$ cat src/rtl/key_entry_controller.sv
// key_entry_controller
//   Operand-entry front end for the keyboard calculator. Turns decoder key
//   events into two 2-digit BCD operands, an operator code and a completion
//   strobe. Handles typematic-repeat filtering, backspace and escape.
//
// Ports
//   clk           system clock
//   rst           asynchronous reset, active-high
//   last_change   most recent scan code (bit 8 = E0-extended)
//   key_down      held-key bitmap indexed by scan code
//   key_valid     decoder event flag
//   a_hi, a_lo    operand A tens / ones (BCD)
//   b_hi, b_lo    operand B tens / ones (BCD)
//   op            00 add, 01 subtract, 10 multiply
//   phase         00 S_A, 01 S_B, 10 S_DONE
//   done          high while in S_DONE
//   result_valid  one-cycle pulse on entry into S_DONE
//
// state  | meaning
// S_A    | entering operand A
// S_B    | operator chosen, entering operand B
// S_DONE | expression complete, outputs frozen until digit or escape

module key_entry_controller (
  input  logic         clk,
  input  logic         rst,
  input  logic [8:0]   last_change,
  input  logic [511:0] key_down,
  input  logic         key_valid,
  output logic [3:0]   a_hi,
  output logic [3:0]   a_lo,
  output logic [3:0]   b_hi,
  output logic [3:0]   b_lo,
  output logic [1:0]   op,
  output logic [1:0]   phase,
  output logic         done,
  output logic         result_valid
);

  typedef enum logic [1:0] {
    S_A    = 2'b00,
    S_B    = 2'b01,
    S_DONE = 2'b10
  } state_t;

  state_t      r_state;
  logic [3:0]  r_a_hi, r_a_lo, r_b_hi, r_b_lo;
  logic [1:0]  r_op;
  logic [1:0]  r_cnt;
  logic [1:0]  r_cnt_a;
  logic [8:0]  r_held;
  logic        r_kv_prev;
  logic        r_done;
  logic        r_rv;

  logic        w_is_digit;
  logic [3:0]  w_digit;
  logic        w_is_op;
  logic [1:0]  w_op_code;
  logic        w_is_enter;
  logic        w_is_bksp;
  logic        w_is_esc;
  logic        w_press;
  logic        w_repeat;
  logic        w_accept;
  logic [3:0]  w_cur_lo;
  logic [3:0]  w_shift_hi;

  always_comb begin
    w_is_digit = 1'b0;
    w_digit    = 4'd0;
    w_is_op    = 1'b0;
    w_op_code  = 2'b00;
    case (last_change)
      9'h045, 9'h070: begin w_is_digit = 1'b1; w_digit = 4'd0; end
      9'h016, 9'h069: begin w_is_digit = 1'b1; w_digit = 4'd1; end
      9'h01E, 9'h072: begin w_is_digit = 1'b1; w_digit = 4'd2; end
      9'h026, 9'h07A: begin w_is_digit = 1'b1; w_digit = 4'd3; end
      9'h025, 9'h06B: begin w_is_digit = 1'b1; w_digit = 4'd4; end
      9'h02E, 9'h073: begin w_is_digit = 1'b1; w_digit = 4'd5; end
      9'h036, 9'h074: begin w_is_digit = 1'b1; w_digit = 4'd6; end
      9'h03D, 9'h06C: begin w_is_digit = 1'b1; w_digit = 4'd7; end
      9'h03E, 9'h075: begin w_is_digit = 1'b1; w_digit = 4'd8; end
      9'h046, 9'h07D: begin w_is_digit = 1'b1; w_digit = 4'd9; end
      9'h079:         begin w_is_op = 1'b1; w_op_code = 2'b00; end
      9'h07B:         begin w_is_op = 1'b1; w_op_code = 2'b01; end
      9'h07C:         begin w_is_op = 1'b1; w_op_code = 2'b10; end
      default: ;
    endcase
  end

  assign w_is_enter = (last_change == 9'h05A) || (last_change == 9'h15A);
  assign w_is_bksp  = (last_change == 9'h066);
  assign w_is_esc   = (last_change == 9'h076);

  // Rising edge of key_valid with the key actually down: a make event.
  assign w_press  = key_valid & ~r_kv_prev & key_down[last_change];
  assign w_repeat = (last_change == r_held) & key_down[r_held];
  assign w_accept = w_press & ~w_repeat &
                    (w_is_digit | w_is_op | w_is_enter | w_is_bksp | w_is_esc);

  assign w_cur_lo   = (r_state == S_B) ? r_b_lo : r_a_lo;
  assign w_shift_hi = (r_cnt == 2'd0) ? 4'd0 : w_cur_lo;

  always_ff @(posedge clk or posedge rst) begin
    if (rst) begin
      r_state   <= S_A;
      r_a_hi    <= 4'd0;
      r_a_lo    <= 4'd0;
      r_b_hi    <= 4'd0;
      r_b_lo    <= 4'd0;
      r_op      <= 2'b00;
      r_cnt     <= 2'd0;
      r_cnt_a   <= 2'd0;
      r_held    <= 9'd0;
      r_kv_prev <= 1'b0;
      r_done    <= 1'b0;
      r_rv      <= 1'b0;
    end else begin
      r_kv_prev <= key_valid;
      r_rv      <= 1'b0;

      // Forget the held code once its key is seen released, so the next
      // make of the same key (which sets key_down again) is not taken as
      // a typematic repeat. Code 0 maps to no key class.
      if (w_accept)
        r_held <= last_change;
      else if (!key_down[r_held])
        r_held <= 9'd0;

      if (w_accept) begin
        if (w_is_esc) begin
          r_state <= S_A;
          r_a_hi  <= 4'd0;
          r_a_lo  <= 4'd0;
          r_b_hi  <= 4'd0;
          r_b_lo  <= 4'd0;
          r_op    <= 2'b00;
          r_cnt   <= 2'd0;
          r_cnt_a <= 2'd0;
          r_done  <= 1'b0;
        end else begin
          case (r_state)
            S_A: begin
              if (w_is_digit && r_cnt != 2'd2) begin
                r_a_hi  <= w_shift_hi;
                r_a_lo  <= w_digit;
                r_cnt   <= r_cnt + 2'd1;
                r_cnt_a <= r_cnt + 2'd1;
              end else if (w_is_op) begin
                r_op    <= w_op_code;
                r_b_hi  <= 4'd0;
                r_b_lo  <= 4'd0;
                r_cnt_a <= r_cnt;
                r_cnt   <= 2'd0;
                r_state <= S_B;
              end else if (w_is_bksp && r_cnt != 2'd0) begin
                r_a_lo  <= r_a_hi;
                r_a_hi  <= 4'd0;
                r_cnt   <= r_cnt - 2'd1;
                r_cnt_a <= r_cnt - 2'd1;
              end
            end
            S_B: begin
              if (w_is_digit && r_cnt != 2'd2) begin
                r_b_hi <= w_shift_hi;
                r_b_lo <= w_digit;
                r_cnt  <= r_cnt + 2'd1;
              end else if (w_is_op && r_cnt == 2'd0) begin
                r_op <= w_op_code;
              end else if (w_is_bksp) begin
                if (r_cnt != 2'd0) begin
                  r_b_lo <= r_b_hi;
                  r_b_hi <= 4'd0;
                  r_cnt  <= r_cnt - 2'd1;
                end else begin
                  // Back out of the operator; resume editing A where it was.
                  r_op    <= 2'b00;
                  r_cnt   <= r_cnt_a;
                  r_state <= S_A;
                end
              end else if (w_is_enter) begin
                r_state <= S_DONE;
                r_done  <= 1'b1;
                r_rv    <= 1'b1;
              end
            end
            S_DONE: begin
              if (w_is_digit) begin
                r_a_hi  <= 4'd0;
                r_a_lo  <= w_digit;
                r_b_hi  <= 4'd0;
                r_b_lo  <= 4'd0;
                r_op    <= 2'b00;
                r_cnt   <= 2'd1;
                r_cnt_a <= 2'd1;
                r_state <= S_A;
                r_done  <= 1'b0;
              end
            end
            default: begin
              r_state <= S_A;
              r_done  <= 1'b0;
            end
          endcase
        end
      end
    end
  end

  assign a_hi         = r_a_hi;
  assign a_lo         = r_a_lo;
  assign b_hi         = r_b_hi;
  assign b_lo         = r_b_lo;
  assign op           = r_op;
  assign phase        = r_state;
  assign done         = r_done;
  assign result_valid = r_rv;

endmodule
$ cat config.mk
export PLATFORM = ihp-sg13g2
export DESIGN_NAME = key_entry_controller
export DESIGN_NICKNAME = d
export VERILOG_FILES = /design/src/rtl/key_entry_controller.sv
export SDC_FILE = /design/constraint.sdc
export NUM_CORES = 1
export LEC_CHECK = 0
export BUFFER_PORTS_ARGS = -buffer_cell sg13g2_buf_2
export CAP_MARGIN = 20
export CORE_ASPECT_RATIO = 0.9
export CORE_MARGIN = 20
export CORE_UTILIZATION = 43
export DETAILED_ROUTE_END_ITERATION = 7
export PLACE_DENSITY_LB_ADDON = 0.15
export RECOVER_POWER = 50
export SETUP_SLACK_MARGIN = 0.5
export SLEW_MARGIN = 20
export SYNTH_ARGS = -nofsm -noshare
export SYNTH_HDL_FRONTEND = slang
export SYNTH_SLANG_ARGS = --single-unit
export TNS_END_PERCENT = 5
$ cat constraint.sdc
create_clock -name clk -period 2.4 [get_ports clk]
set_input_delay 0 -clock clk [delete_from_list [all_inputs] [get_ports clk]]
set_output_delay 0 -clock clk [all_outputs]
set_load 0.02 [all_outputs]
$ cat ihp-sg13g2_excerpts/config.mk
# Some lines of ihp-sg13g2/config.mk
# The design's config.mk overrides what is set with ?=.
export DONT_USE_CELLS += \
sg13g2_lgcp_1 \
sg13g2_sighold \
sg13g2_slgcp_1 \
sg13g2_dfrbp_2
export CORE_MARGIN ?= 17.5
export PLACE_DENSITY ?= 0.65
export MIN_ROUTING_LAYER    ?= Metal2
export MAX_ROUTING_LAYER    ?= Metal5
$ cat ihp-sg13g2_excerpts/tech.lef
# Some lines of ihp-sg13g2/lef/sg13g2_tech.lef
LAYER Metal1
  TYPE ROUTING ;
  DIRECTION HORIZONTAL ;
  PITCH 0.42 ;
  WIDTH 0.16 ;
END Metal1
LAYER Metal2
  TYPE ROUTING ;
  DIRECTION VERTICAL ;
  PITCH 0.48 ;
  WIDTH 0.20 ;
END Metal2
LAYER Metal3
  TYPE ROUTING ;
  DIRECTION HORIZONTAL ;
  PITCH 0.42 ;
  WIDTH 0.20 ;
END Metal3
LAYER Metal4
  TYPE ROUTING ;
  DIRECTION VERTICAL ;
  PITCH 0.48 ;
  WIDTH 0.20 ;
END Metal4
LAYER Metal5
  TYPE ROUTING ;
  DIRECTION HORIZONTAL ;
  PITCH 0.42 ;
  WIDTH 0.20 ;
END Metal5
# Some lines of ihp-sg13g2/lef/sg13g2_stdcell.lef
SITE CoreSite
  CLASS CORE ;
  SIZE 0.48 BY 3.78 ;
END CoreSite
$ cat ihp-sg13g2_excerpts/setRC.tcl
# Some lines of ihp-sg13g2/setRC.tcl
# kohm/um and pF/um, for estimates until the routed wires are extracted.
set_layer_rc -layer Metal2 -resistance 2.53519E-03 -capacitance 1.69121E-04
set_layer_rc -layer Metal3 -resistance 1.54329E-03 -capacitance 1.82832E-04
set_layer_rc -layer Metal4 -resistance 6.31424E-04 -capacitance 1.66454E-04
set_layer_rc -layer Metal5 -resistance 6.84051E-04 -capacitance 8.57431E-05
set_wire_rc -signal -resistance 2.07259E-03 -capacitance 1.73072E-04
set_wire_rc -clock -resistance 2.48603E-03 -capacitance 1.44812E-04
$ cat ihp-sg13g2_excerpts/cells.lib
/* An excerpt, not the whole library; the values are those that the flow read. It holds, for a
   selection of cell families, the type with the most total area after synthesis of the first run.
   It also covers part of the worst setup path after synthesis of the first run. Delay tables are
   given for some arcs of that path, cut to the rows and columns near its slews and loads. Further
   tables are examples, with their first few index points only. Other cells, attributes and tables
   are omitted. */
/* ihp-sg13g2/lib/sg13g2_stdcell_typ_1p20V_25C.lib */
library (sg13g2_stdcell_typ_1p20V_25C) {
  delay_model : table_lookup;
  capacitive_load_unit (1,pf);
  leakage_power_unit : "1pW";
  time_unit : "1ns";
  voltage_unit : "1V";
  nom_temperature : 25;
  nom_voltage : 1.2;
  operating_conditions (sg13g2_stdcell_typ_1p20V_25C) {
    process : 1;
    temperature : 25;
    voltage : 1.2;
  }
  power_lut_template (POWER_7x7ds1) {
    variable_1 : input_transition_time;
    variable_2 : total_output_net_capacitance;
  }
  lu_table_template (TIMING_DELAY_7x7ds1) {
    variable_1 : input_net_transition;
    variable_2 : total_output_net_capacitance;
  }
  power_lut_template (passive_POWER_7x1ds1) {
    variable_1 : input_transition_time;
  }
  cell (sg13g2_and2_1) {
    area : 9.072;
    pin (X) {
      direction : "output";
      function : "(A*B)";
      timing () {
        related_pin : "A";
        timing_sense : positive_unate;
        timing_type : combinational;
        cell_fall (TIMING_DELAY_7x7ds1) {
          index_1 ("0.0966, 0.174");
          index_2 ("0.001, 0.0234, 0.039");
          values ( \
            "0.0899375, 0.147249, 0.182314", \
            "0.110853, 0.169767, 0.205039" \
          );
        }
      }
    }
    pin (A) {
      direction : "input";
      capacitance : 0.00254256;
      rise_capacitance : 0.00254437;
      fall_capacitance : 0.00254074;
    }
    pin (B) {
      direction : "input";
      capacitance : 0.00253612;
      rise_capacitance : 0.0025895;
      fall_capacitance : 0.00248274;
    }
  }
  cell (sg13g2_buf_16) {
    area : 45.36;
    cell_leakage_power : 1385.39;
    pin (X) {
      direction : "output";
      function : "A";
      timing () {
        related_pin : "A";
        timing_sense : positive_unate;
        timing_type : combinational;
        cell_rise (TIMING_DELAY_7x7ds1) {
          index_1 ("0.0186, 0.0966, 0.174");
          index_2 ("0.001, 0.3744");
          values ( \
            "0.0559696, 0.129942", \
            "0.09361, 0.168776", \
            "0.118026, 0.195208" \
          );
        }
      }
    }
    pin (A) {
      direction : "input";
      capacitance : 0.0170499;
      rise_capacitance : 0.0173358;
      fall_capacitance : 0.016764;
    }
  }
  cell (sg13g2_dfrbpq_1) {
    area : 48.9888;
    cell_leakage_power : 510.516;
    pin (Q) {
      direction : "output";
      function : "IQ";
      timing () {
        related_pin : "CLK";
        timing_sense : non_unate;
        timing_type : rising_edge;
        cell_rise (TIMING_DELAY_7x7ds1) {
          index_1 ("0.0186, 0.0966, 0.174");
          index_2 ("0.001, 0.0234, 0.039");
          values ( \
            "0.156312, 0.221556, 0.264872", \
            "0.193883, 0.259702, 0.303134", \
            "0.219552, 0.28525, 0.328671" \
          );
        }
      }
    }
    pin (CLK) {
      direction : "input";
      capacitance : 0.00276968;
      rise_capacitance : 0.00296935;
      fall_capacitance : 0.00253673;
      internal_power () {
        rise_power (passive_POWER_7x1ds1) {
          index_1 ("0.0186, 0.0966, 0.174");
          values ( \
            "0.0110468, 0.0106605, 0.0106869" \
          );
        }
      }
    }
    pin (D) {
      direction : "input";
      capacitance : 0.00141962;
      rise_capacitance : 0.00140953;
      fall_capacitance : 0.00142972;
    }
    pin (RESET_B) {
      direction : "input";
      capacitance : 0.00508666;
      rise_capacitance : 0.00509659;
      fall_capacitance : 0.00507838;
    }
    ff (IQ,IQN) {
      clear : "RESET_B'";
      clocked_on : "CLK";
      next_state : "D";
    }
  }
  cell (sg13g2_mux4_1) {
    area : 38.1024;
    cell_leakage_power : 464.975;
    pin (X) {
      direction : "output";
      function : "(A0*(!S0*!S1))+(A1*(S0*!S1))+(A2*(!S0*S1))+(A3*(S0*S1))";
      timing () {
        related_pin : "A3";
        timing_sense : positive_unate;
        timing_type : combinational;
        cell_fall (TIMING_DELAY_7x7ds1) {
          index_1 ("0.0186, 0.0966");
          index_2 ("0.001, 0.0234");
          values ( \
            "0.171646, 0.252591", \
            "0.202228, 0.283032" \
          );
        }
      }
      internal_power () {
        related_pin : "S1";
        rise_power (POWER_7x7ds1) {
          index_1 ("0.0186, 0.0966, 0.174");
          index_2 ("0.001, 0.0234, 0.039");
          values ( \
            "0.00743647, 0.00773567, 0.00778137", \
            "0.00772987, 0.00809227, 0.00811607", \
            "0.00800182, 0.00827592, 0.00834792" \
          );
        }
      }
    }
    pin (A0) {
      direction : "input";
      capacitance : 0.0027824;
      rise_capacitance : 0.00282588;
      fall_capacitance : 0.00273892;
    }
    pin (A1) {
      direction : "input";
      capacitance : 0.00275974;
      rise_capacitance : 0.00280055;
      fall_capacitance : 0.00271894;
    }
    pin (A2) {
      direction : "input";
      capacitance : 0.00278105;
      rise_capacitance : 0.0028228;
      fall_capacitance : 0.0027393;
    }
    pin (A3) {
      direction : "input";
      capacitance : 0.00284281;
      rise_capacitance : 0.00288339;
      fall_capacitance : 0.00280222;
    }
    pin (S0) {
      direction : "input";
      capacitance : 0.00824878;
      rise_capacitance : 0.00983066;
      fall_capacitance : 0.0066669;
    }
    pin (S1) {
      direction : "input";
      capacitance : 0.00501805;
      rise_capacitance : 0.0050733;
      fall_capacitance : 0.0049628;
    }
  }
  cell (sg13g2_nand4_1) {
    area : 10.8864;
    pin (Y) {
      direction : "output";
      function : "!(A*B*C*D)";
      timing () {
        related_pin : "C";
        timing_sense : negative_unate;
        timing_type : combinational;
        cell_fall (TIMING_DELAY_7x7ds1) {
          index_1 ("0.0186, 0.0966");
          index_2 ("0.001, 0.0234, 0.039");
          values ( \
            "0.0791897, 0.257114, 0.379621", \
            "0.10484, 0.287102, 0.410026" \
          );
        }
      }
    }
    pin (A) {
      direction : "input";
      capacitance : 0.00287103;
      rise_capacitance : 0.00290247;
      fall_capacitance : 0.00283958;
    }
    pin (B) {
      direction : "input";
      capacitance : 0.00301034;
      rise_capacitance : 0.00310698;
      fall_capacitance : 0.00291369;
    }
    pin (C) {
      direction : "input";
      capacitance : 0.00302907;
      rise_capacitance : 0.00313842;
      fall_capacitance : 0.00291972;
    }
    pin (D) {
      direction : "input";
      capacitance : 0.00299934;
      rise_capacitance : 0.00312127;
      fall_capacitance : 0.00287742;
    }
  }
}
# ---- Cells and area after synthesis of the first run, for the excerpt's cell types
# cell n total_area_um2
set synth_cells_by_type {}
lappend synth_cells_by_type {mux4_1 137 5220.0}
lappend synth_cells_by_type {dfrbpq_1 35 1714.6}
lappend synth_cells_by_type {buf_16 16 725.8}
lappend synth_cells_by_type {nand4_1 20 217.7}
lappend synth_cells_by_type {and2_1 21 190.5}
lappend synth_cells_by_type {{other types (31)} 624 7403.6}
lappend synth_cells_by_type {{all cells} 853 15472.3}

# ---- Worst setup path after synthesis of the first run, arc by arc
# No wires, ideal clock.
dict set report synth_path_start {
  path_type {flip-flop to flip-flop}
  launch_clk_at_ns 0.0000
}
# cell pins edges input_slew_ns output_load_pF arc_delay_ns
set synth_path_arcs {}
lappend synth_path_arcs {dfrbpq_1 {CLK to Q} {rise to rise} 0.0000 0.0039 0.1557}
lappend synth_path_arcs {buf_4 {A to X} {rise to rise} 0.0281 0.0260 0.0964}
lappend synth_path_arcs {buf_16 {A to X} {rise to rise} 0.0432 0.0965 0.0869}
lappend synth_path_arcs {buf_16 {A to X} {rise to rise} 0.0386 0.0888 0.0831}
lappend synth_path_arcs {mux4_1 {S0 to X} {rise to fall} 0.0366 0.0028 0.2105}
lappend synth_path_arcs {mux4_1 {A3 to X} {fall to fall} 0.0379 0.0029 0.1859}
lappend synth_path_arcs {nand3_1 {C to Y} {fall to rise} 0.0384 0.0031 0.0456}
lappend synth_path_arcs {nand4_1 {C to Y} {rise to fall} 0.0371 0.0051 0.1179}
lappend synth_path_arcs {and2_1 {A to X} {fall to fall} 0.1072 0.0029 0.0978}
lappend synth_path_arcs {a221oi_1 {B1 to Y} {fall to rise} 0.0233 0.0039 0.1227}
lappend synth_path_arcs {buf_4 {A to X} {rise to rise} 0.1205 0.0218 0.1391}
lappend synth_path_arcs {nand4_1 {D to Y} {rise to fall} 0.0429 0.0084 0.1503}
lappend synth_path_arcs {buf_8 {A to X} {fall to fall} 0.1400 0.0400 0.1283}
lappend synth_path_arcs {mux2_1 {S to X} {fall to rise} 0.0348 0.0014 0.1237}
dict set report synth_path_end {
  arrival_ns 1.7438
  required_time_ns 2.2810
  path_slack_ns 0.5372
}

==> metrics.txt, run 1 <==
GRT Resource Usage Total=0.128; Mapped Cells=~850; Tapcells=0; worst skew pair latency=170 ps; Synth Warn #=1; Metal4 wire len=around 1400 um; pin count of the biggest net entering global routing=9; HP Class=input port to asynchronous set/reset pin; Final WS setup=248 ps; Fmax=465 MHz; CTS H-tree lvls=3; final setup TNS=0 ps; initial antenna violation count=0; Sequential Area=1720 um^2; Post-Layout Cell Count=about 1,300; RSZ-0062 raised after global routing=yes; Slew HR=0.846; vias=9,059; Multi-input gate area=11,800 um^2; first-pass GRT wire length=76,200 um; die width=240 um; sequential share of the synthesized area=0.111; remaining antenna violation count=0; pre-CTS setup slack=49.2 ps; die height=220 um; Final Hold Fails=0; Worst Path Required=between 2000 and 2500 ps; Placed Area=around 19,000 um^2; Syn Nets=1,377; Worst Tran Pin Value=just under 400 ps; register bit total from synthesis=35; Layout fillers=2,020; Core Area=34,700 um^2; Metal2 wire length=26,200 um; GP Congestion=0.643; clk root buf=buf_8; cts bufs inserted=9; vias per inst=between 6 and 7; Synth Cell Area=15,500 um^2; vias in the first global route=9,806; Pins Over Slew Limit=0; startpoint class of the critical path=input port; TritonCTS clock tree=done; DRC=0; mux cell area share after synthesis=0.479; post-DP HPWL=46,800 um; Synth Area per Inst=~18 um^2; complex-gate fraction of the synthesized area=0.0716; per-cell routed wire length=about 40 um; placed cells=1,319; Sink Count=35; Layout Skew=around 4 ps; drt first pass iters=5; DRT iter0 DRCs=417; main combinational cell family by area after synthesis=multiplexers; final net count=1,863; final design area excluding fillers=roughly 19,000 um^2; DR WL Metal3=between 20,000 and 30,000 um; Crit Path Category=input port to register; share of layout cells above drive strength 1=0.367; P&R area growth vs syn=23.7%; n_diodes=0; Crit. End Element=register; xor/xnor share of the synthesized area=0.0113; port bufs=417; leakage power total=about 1100 nW; grt total ovfl=0; final period utilization=0.897; Routed WL=53,100 um; power per cell area=around 120 nW/um^2; Data arrival, critical path=2200 ps; Longest Clk Path Bufs=2; Tmin final=2150 ps; Initial Util=0.446; Simple-Gate Fraction of Synth Area=0.196; Max Cap Viol=0; status=completed; final setup vio count=0; Worst IR Drop VDD=between 0.005 and 0.006 V; Site Rows=46; max-fanout violation count=0; die area=52,800 um^2; # IOs=546; Worst-path clk slew=30 ps; Yosys cell types=36; CP max FO=6; hold_ws=88.8 ps
sequential cells by signal (all words and copies together), names as in the netlist:
| name | cells |
|---|---|
| r_cnt | 2 |
| b_hi | 4 |
| r_held | 8 |
| phase | 2 |
| b_lo | 4 |
| result_valid | 1 |
| op | 2 |
| done | 1 |
| a_hi | 4 |
| a_lo | 4 |
| r_cnt_a | 2 |
| r_kv_prev | 1 |
worst max-delay path, stage by stage:
cell	delay [ps]
buf_2	110
buf_2	190
buf_2	180
mux4_1	180
mux4_1	170
nor2_1	40
or3_1	180
a22oi_1	180
inv_1	70
a221oi_1	340
buf_1	170
nand4_1	200
mux2_1	190
cells by family (layout without fill, tap and decap cells):
kind of cell              count (synthesis)  after routing
and+or+nand+nor                         322            322
muxes                                   258            258
buffers and inverters                   116            605
AOI/OAI and AO/OA                       110            110
DFF                                      35             35
xor gates and xnor gates                 12             12
metrics by stage:
step                 util  power [mW]
finish              0.551        2.35
global route        0.551        2.46
CTS                 0.551        2.35
detailed placement  0.538        1.89
global placement    0.538        1.88
floorplan               -        1.53
cells in the final DEF, fill, tap and decap left out, types with 5 or more instances in the layout:
cell type / count
buf_2: 428
mux4_1: 137
mux2_1: 121
buf_1: 117
nor2_1: 76
nand2_1: 41
o21ai_1: 36
a21oi_1: 35
nor3_1: 34
dfrbpq_1: 32
a22oi_1: 25
nor4_1: 22
buf_8: 22
nor2b_1: 21
inv_1: 21
nand2b_1: 21
nand4_1: 20
and2_1: 20
nand3_1: 13
nor4_2: 12
buf_4: 12
or2_1: 10
xnor2_1: 10
a221oi_1: 10
and3_1: 8
nand3b_1: 5
or4_1: 5
worst paths after layout:
path                                             from                    end  slack [ps]  cells past startpoint
worst min-delay path                              rst       done$_DFFE_PP0P_          90                      2
worst min register to register      op[0]$_DFFE_PP0P_      op[0]$_DFFE_PP0P_         320                      1
min in group clk                       last_change[8]  r_held[8]$_DFFE_PP0P_         250                      3
max in group asynchronous                         rst    a_hi[1]$_DFFE_PP0P_        1800                      4
worst max-delay path                   last_change[0]   r_cnt[1]$_DFFE_PP0P_         250                     13
worst max register to register  r_held[2]$_DFFE_PP0P_    a_hi[0]$_DFFE_PP0P_         300                     13
final cells by class:
| cell class | count | area share |
|---|---|---|
| clock buffers | 9 | 0.0111 |
| clock inverters | 5 | 0.00142 |
| inverters | 18 | 0.00531 |
| multi-input cells | 702 | 0.614 |
| flip-flops and latches | 35 | 0.0898 |
| repair buffers | 573 | 0.278 |
power by group:
group	switching [mW]	internal, mW
logic	0.481	0.596
clock network	0.165	0.281
registers	0.0152	0.808
total	0.662	1.68
timing repair:
action / in CTS / in global routing
hold endpoints to repair: 1 / 0
cloned: 0 / 0
endpoints found under the setup margin: 34 / 34
hold buffers: 1 / 0
resized for setup: 29 / 9
pin swaps: 7 / 6
setup buffers: 6 / 2
Yosys cell counts, drive strengths merged:
cell / n / area (um^2)
inv: 18 / 102
o21ai: 36 / 327
buf: 98 / 1930
nor4: 34 / 490
or3: 3 / 38.1
and2: 21 / 191
and3: 8 / 102
nand2: 43 / 319
xor2: 2 / 29.0
nand3: 13 / 118
a21oi: 36 / 327
a21o: 3 / 38.1
nor2b: 24 / 221
a221oi: 10 / 145
nor2: 78 / 570
or4: 5 / 72.6
nand3b: 5 / 63.5
xnor2: 10 / 145
or2: 10 / 90.7
nor3: 35 / 325
mux2: 121 / 2200
nand2b: 23 / 209
a22oi: 25 / 271
dfrbpq: 35 / 1710
nand4: 20 / 218
mux4: 137 / 5220
routing by layer:
| layer | up-vias | share of wire | track usage |
|---|---|---|---|
| Metal5 | - | 0.00034 | 0 |
| Metal2 | 4345 | 0.49 | 0.298 |
| Metal1 | 4483 | - | - |
| Metal3 | 229 | 0.48 | 0.221 |
| Metal4 | 2 | 0.026 | 0.000747 |
No activity file was read; power rests on OpenSTA's default activity.
==> inputs of run 2 (changes only) <==
--- a/config.mk
+++ b/config.mk
@@ -7,10 +7,13 @@
 export LEC_CHECK = 0
 export BUFFER_PORTS_ARGS = -buffer_cell sg13g2_buf_2
 export CAP_MARGIN = 20
+export CELL_PAD_IN_SITES_DETAIL_PLACEMENT = 1
+export CELL_PAD_IN_SITES_GLOBAL_PLACEMENT = 2
 export CORE_ASPECT_RATIO = 0.9
 export CORE_MARGIN = 20
-export CORE_UTILIZATION = 43
+export CORE_UTILIZATION = 30
 export DETAILED_ROUTE_END_ITERATION = 7
+export GPL_ROUTABILITY_DRIVEN = 0
 export PLACE_DENSITY_LB_ADDON = 0.15
 export RECOVER_POWER = 50
 export SETUP_SLACK_MARGIN = 0.5
==> constraint.sdc (replaced) <==
create_clock -name clk -period 2.4 [get_ports clk]
set_input_delay 0.24 -clock clk [delete_from_list [all_inputs] [get_ports clk]]
set_output_delay 0.24 -clock clk [all_outputs]
set_load 0.02 [all_outputs]
==> metrics.txt, run 2 (synthesized netlist as in run 1, its figures left out) <==
status=completed; grt total ovfl=0; remaining antenna violation count=0; reg2reg path depth=14; Data arrival, critical path=2280 ps; slowest cell on the critical path=buf_1; Routed WL=60,900 um; reg2reg start=r_held[2]$_DFFE_PP0P_; GRT Resource Usage Total=0.108; Core Area=50,600 um^2; Layout Skew=2.19 ps; Crit Path Category=input port to register; TritonCTS clock tree=done; Site Rows=56; max-fanout violation count=0; DRT iter0 DRCs=approximately 380; Tmin final=2220 ps; worst r2r dst=r_cnt[1]$_DFFE_PP0P_; Worst Tran Pin Value=356 ps; Layout fillers=3,643; worst reg-to-reg setup slack=200 ps; power per cell area=123 nW/um^2; clk root buf=buf_8; crit path cell chain=buf_2 -> buf_2 -> buf_2 -> buf_1 -> xnor2_1 -> nand3_1 -> nor4_2 -> buf_1 -> and2_1 -> a221oi_1 -> buf_2 -> buf_1 -> nand2_1 -> buf_4 -> mux2_1; final period utilization=0.925; vias=8,988; hold path startpoint=key_valid; post-DP HPWL=53,800 um; Hold Crit Depth=1; RSZ-0062 raised after global routing=yes; die area=71,400 um^2; P&R area growth vs syn=26.1%; commonest non-fill, non-tap cells in the layout=buf_2, mux4_1, buf_1; Top reg by flops=r_held; die height=roughly 260 um; share of layout cells above drive strength 1=0.370; Longest Clk Path Bufs=2; Max Cap Viol=0; Pins Over Slew Limit=0; Fmax=450 MHz; port bufs=417; DRC=0; Top delay family on crit path=buffers and inverters; vias per inst=approximately 6.6; CP max FO=8; Initial Util=0.306; final net count=1,888; Worst Path Required=2460 ps; crit path buf inv count=8; max reg flops=8; Crit path top cell by count=buf_2; cts bufs inserted=9; drt first pass iters=4; Endpoint, Worst Hold=r_kv_prev$_DFF_PP0_; Slew HR=0.858; startpoint class of the critical path=input port; per-cell routed wire length=about 45 um; pin count of the biggest net entering global routing=9; vias in the first global route=10,332; Tapcells=0; initial antenna violation count=0; Worst IR Drop VDD=0.00714 V; n_diodes=0; Crit. End Element=register; leading cell type in the layout, fill and taps excluded=buf_2; # IOs=546; Sink Count=35; CTS H-tree lvls=3; Tot Pwr=2.39 mW; worst skew pair latency=approximately 170 ps; final setup vio count=0; HP Class=input port to register; Final Hold Fails=0; die width=279 um; CP max stage delay=260 ps; first-pass GRT wire length=84,900 um; final core utilization=0.385; Worst-path clk slew=30 ps; leakage power total=1950 nW
run 2: worst max path at each step:
stage | slack [ps] | endpoint | startpoint | cells after the start
floorplan | 510 | a_hi[0]$_DFFE_PP0P_ | last_change[0] | 13
global placement | -90 | a_lo[0]$_DFFE_PP0P_ | r_held[2]$_DFFE_PP0P_ | 12
detailed placement | -80 | a_lo[3]$_DFFE_PP0P_ | r_held[2]$_DFFE_PP0P_ | 12
CTS | 170 | a_lo[3]$_DFFE_PP0P_ | r_held[2]$_DFFE_PP0P_ | 13
global route | 40 | a_lo[1]$_DFFE_PP0P_ | r_held[4]$_DFFE_PP0P_ | 12
finish | 180 | r_held[5]$_DFFE_PP0P_ | last_change[0] | 15
run 2: worst register-to-register path, stage delays in order (launching register included):
cell,delay (ps)
dfrbpq_2,220
buf_8,100
buf_2,80
buf_8,100
mux4_1,230
mux2_1,140
and3_1,120
nor4_2,150
a221oi_1,150
a221oi_1,190
buf_2,150
buf_1,80
nand4_1,140
buf_2,120
mux2_1,130
run 2: area by class of cell:
type / count / area, um^2 / area share
clock inverter: 5 / 27.2 / 0.00140
inverter: 18 / 103 / 0.00530
clock buffer: 9 / 212 / 0.0109
multi-input combinational: 702 / 11800 / 0.604
timing repair buffer: 598 / 5670 / 0.291
sequential: 35 / 1720 / 0.0881
run 2: routing by layer:
metal	share of wire	vias to the layer above	wire length [um]	GRT usage
Metal1	-	4525	-	-
Metal2	0.51	4403	31200	0.249
Metal5	0	-	0	0
Metal4	0.010	0	613	0
Metal3	0.48	60	29100	0.187
run 2: what timing repair did:
| item | 4_1_cts | 5_1_grt |
|---|---|---|
| hold buffers | 0 | 0 |
| pin swaps | 8 | 9 |
| endpoints found under the setup margin | 34 | 34 |
| resized for setup | 18 | 8 |
| setup buffers | 7 | 5 |
run 2: through the flow:
stage / hold WS, ps / cell area (um^2) / instances / TNS (ps) / setup slack (ps)
4_1_cts: 150 / 19500 / 1362 / 0 / 172
5_1_grt: 149 / 19500 / 1367 / 0 / 37.1
6_report: 159 / 19500 / 1367 / 0 / 180
3_5_place_dp: 317 / 19000 / 1341 / -890 / -82.3
3_3_place_gp: 314 / 19000 / 1341 / -842 / -94.0
2_1_floorplan: 272 / 15500 / 853 / 0 / 514
run 2: power breakdown:
| part | switching [mW] | internal, mW |
|---|---|---|
| Sequential | 0.0113 | 0.808 |
| Combinational | 0.512 | 0.613 |
| Clock | 0.167 | 0.281 |
| Total | 0.690 | 1.70 |
==> inputs of run 3 (changes only) <==
--- a/config.mk
+++ b/config.mk
@@ -11,7 +11,7 @@
 export CELL_PAD_IN_SITES_GLOBAL_PLACEMENT = 2
 export CORE_ASPECT_RATIO = 0.9
 export CORE_MARGIN = 20
-export CORE_UTILIZATION = 30
+export CORE_UTILIZATION = 32
 export DETAILED_ROUTE_END_ITERATION = 7
 export GPL_ROUTABILITY_DRIVEN = 0
 export PLACE_DENSITY_LB_ADDON = 0.15
==> constraint.sdc (replaced) <==
create_clock -name clk -period 2.6 [get_ports clk]
set_input_delay 0.26 -clock clk [delete_from_list [all_inputs] [get_ports clk]]
set_output_delay 0.26 -clock clk [all_outputs]
set_load 0.02 [all_outputs]
==> metrics.txt, run 3 (synthesized netlist as in run 1, its figures left out) <==
status=completed; per-cell routed wire length=44.1 um; pre-CTS setup slack=68.2 ps; Placed Area=18,700 um^2; cts bufs inserted=9; final setup TNS=0 ps; Worst Tran Pin Value=about 380 ps; # IOs=546; Post-Layout Cell Count=~1,300; CP max FO=8; power per cell area=114 nW/um^2; die area=roughly 68,000 um^2; vias=8,934; hold path startpoint=key_valid; drt first pass iters=5; post-DP HPWL=52,200 um; P&R area growth vs syn=25.0%; final design area excluding fillers=19,300 um^2; share of layout cells above drive strength 1=0.378; Site Rows=54; Tmin final=around 2200 ps; Sequential Area=1720 um^2; Tapcells=0; Worst-path clk slew=about 30 ps; HP Class=input port to register; worst setup path start=r_held[2]$_DFFE_PP0P_; final setup vio count=0; leakage power total=1750 nW; placed cells=1,310; hold_ws=187 ps; TritonCTS clock tree=done; Initial Util=0.328; slowest cell on the critical path=mux4_1; die width=272 um; CP max stage delay=300 ps; clk root buf=buf_8; port bufs=417; Fmax=459 MHz; first-pass GRT wire length=83,000 um; Slew HR=0.850; final period utilization=0.838; DRC=0; startpoint class of the critical path=register; worst skew pair latency=170 ps; CTS H-tree lvls=3; die height=about 250 um; Core Area=47,200 um^2; commonest non-fill, non-tap cells in the layout=buf_2, mux4_1, mux2_1; leading cell type in the layout, fill and taps excluded=buf_2; pin count of the biggest net entering global routing=9; max-fanout violation count=0; Data arrival, critical path=2230 ps; Crit Path Category=register to register; Routed WL=59,000 um; Final WS setup=421 ps; GRT Resource Usage Total=0.111; Layout fillers=3,374; Longest Clk Path Bufs=2; RSZ-0062 raised after global routing=yes; grt total ovfl=0; Final Hold Fails=0; max reg flops=8; crit path cell chain=buf_8 -> buf_2 -> mux4_1 -> mux2_1 -> a22oi_1 -> nand4_1 -> and2_1 -> a221oi_1 -> buf_2 -> nand4_1 -> buf_4 -> mux2_1; Layout Skew=4.29 ps; Pins Over Slew Limit=0; Multi-input gate area=11,800 um^2; reg2reg start=r_held[2]$_DFFE_PP0P_; Crit. End Element=register; DRT iter0 DRCs=356; Sink Count=35; vias in the first global route=10,048; n_diodes=0; vias per inst=6.68; DR WL Metal3=26,900 um; Metal4 wire len=roughly 1700 um; Top reg by flops=r_held; final net count=about 1,900; Worst IR Drop VDD=0.00477 V; Metal2 wire length=30,400 um; Max Cap Viol=0; initial antenna violation count=0; remaining antenna violation count=0; Worst Path Required=2650 ps
-- run 3: per-stage QoR --
stage,power (mW),util
CTS,2.21,0.408
detailed placement,1.76,0.396
global placement,1.76,0.396
finish,2.21,0.409
floorplan,1.41,-
global route,2.32,0.409
-- run 3: final timing paths --
| kind | endpoint | slack [ps] | cells past startpoint |
|---|---|---|---|
| worst max-delay path | a_hi[3]$_DFFE_PP0P_ | 420 | 12 |
| worst min-delay path | r_kv_prev$_DFF_PP0_ | 190 | 1 |
| worst max register to register | a_hi[3]$_DFFE_PP0P_ | 420 | 12 |
| worst min register to register | op[0]$_DFFE_PP0P_ | 320 | 1 |
| max in group asynchronous | r_cnt_a[1]$_DFFE_PP0P_ | 1590 | 4 |
| min in group asynchronous | done$_DFFE_PP0P_ | 450 | 2 |
-- run 3: per-layer routing --
layer | track usage | part of all wire | vias up
Metal5 | 0 | 0 | -
Metal2 | 0.266 | 0.51 | 4325
Metal3 | 0.184 | 0.46 | 140
Metal1 | - | - | 4469
Metal4 | 0.00236 | 0.030 | 0
-- run 3: where the power goes --
| part | internal [mW] | total, mW | switching (mW) |
|---|---|---|---|
| combinational | 0.557 | 1.02 | 0.462 |
| clock | 0.260 | 0.429 | 0.167 |
| sequential | 0.746 | 0.756 | 0.0107 |
| total | 1.56 | 2.21 | 0.641 |
-- run 3: final cells by class --
type / count / share of cell area
Clock buffer: 9 / 0.0110
Inverter: 18 / 0.00554
Timing Repair Buffer: 569 / 0.282
Sequential cell: 35 / 0.0892
Multi-Input combinational cell: 702 / 0.611
Clock inverter: 5 / 0.00141
-- run 3: timing repair --
item	in CTS	in global routing
setup buffers	10	4
pin swaps	12	3
resized for setup	47	10
endpoints found under the setup margin	34	34
hold buffers	0	0
-- run 3: critical path, delay by kind of cell (launching register included) --
kind            cells  cell delay (ps)
buf+inv             4              510
flops               1              220
mux                 3              600
compound gates      2              260
simple gates        3              460
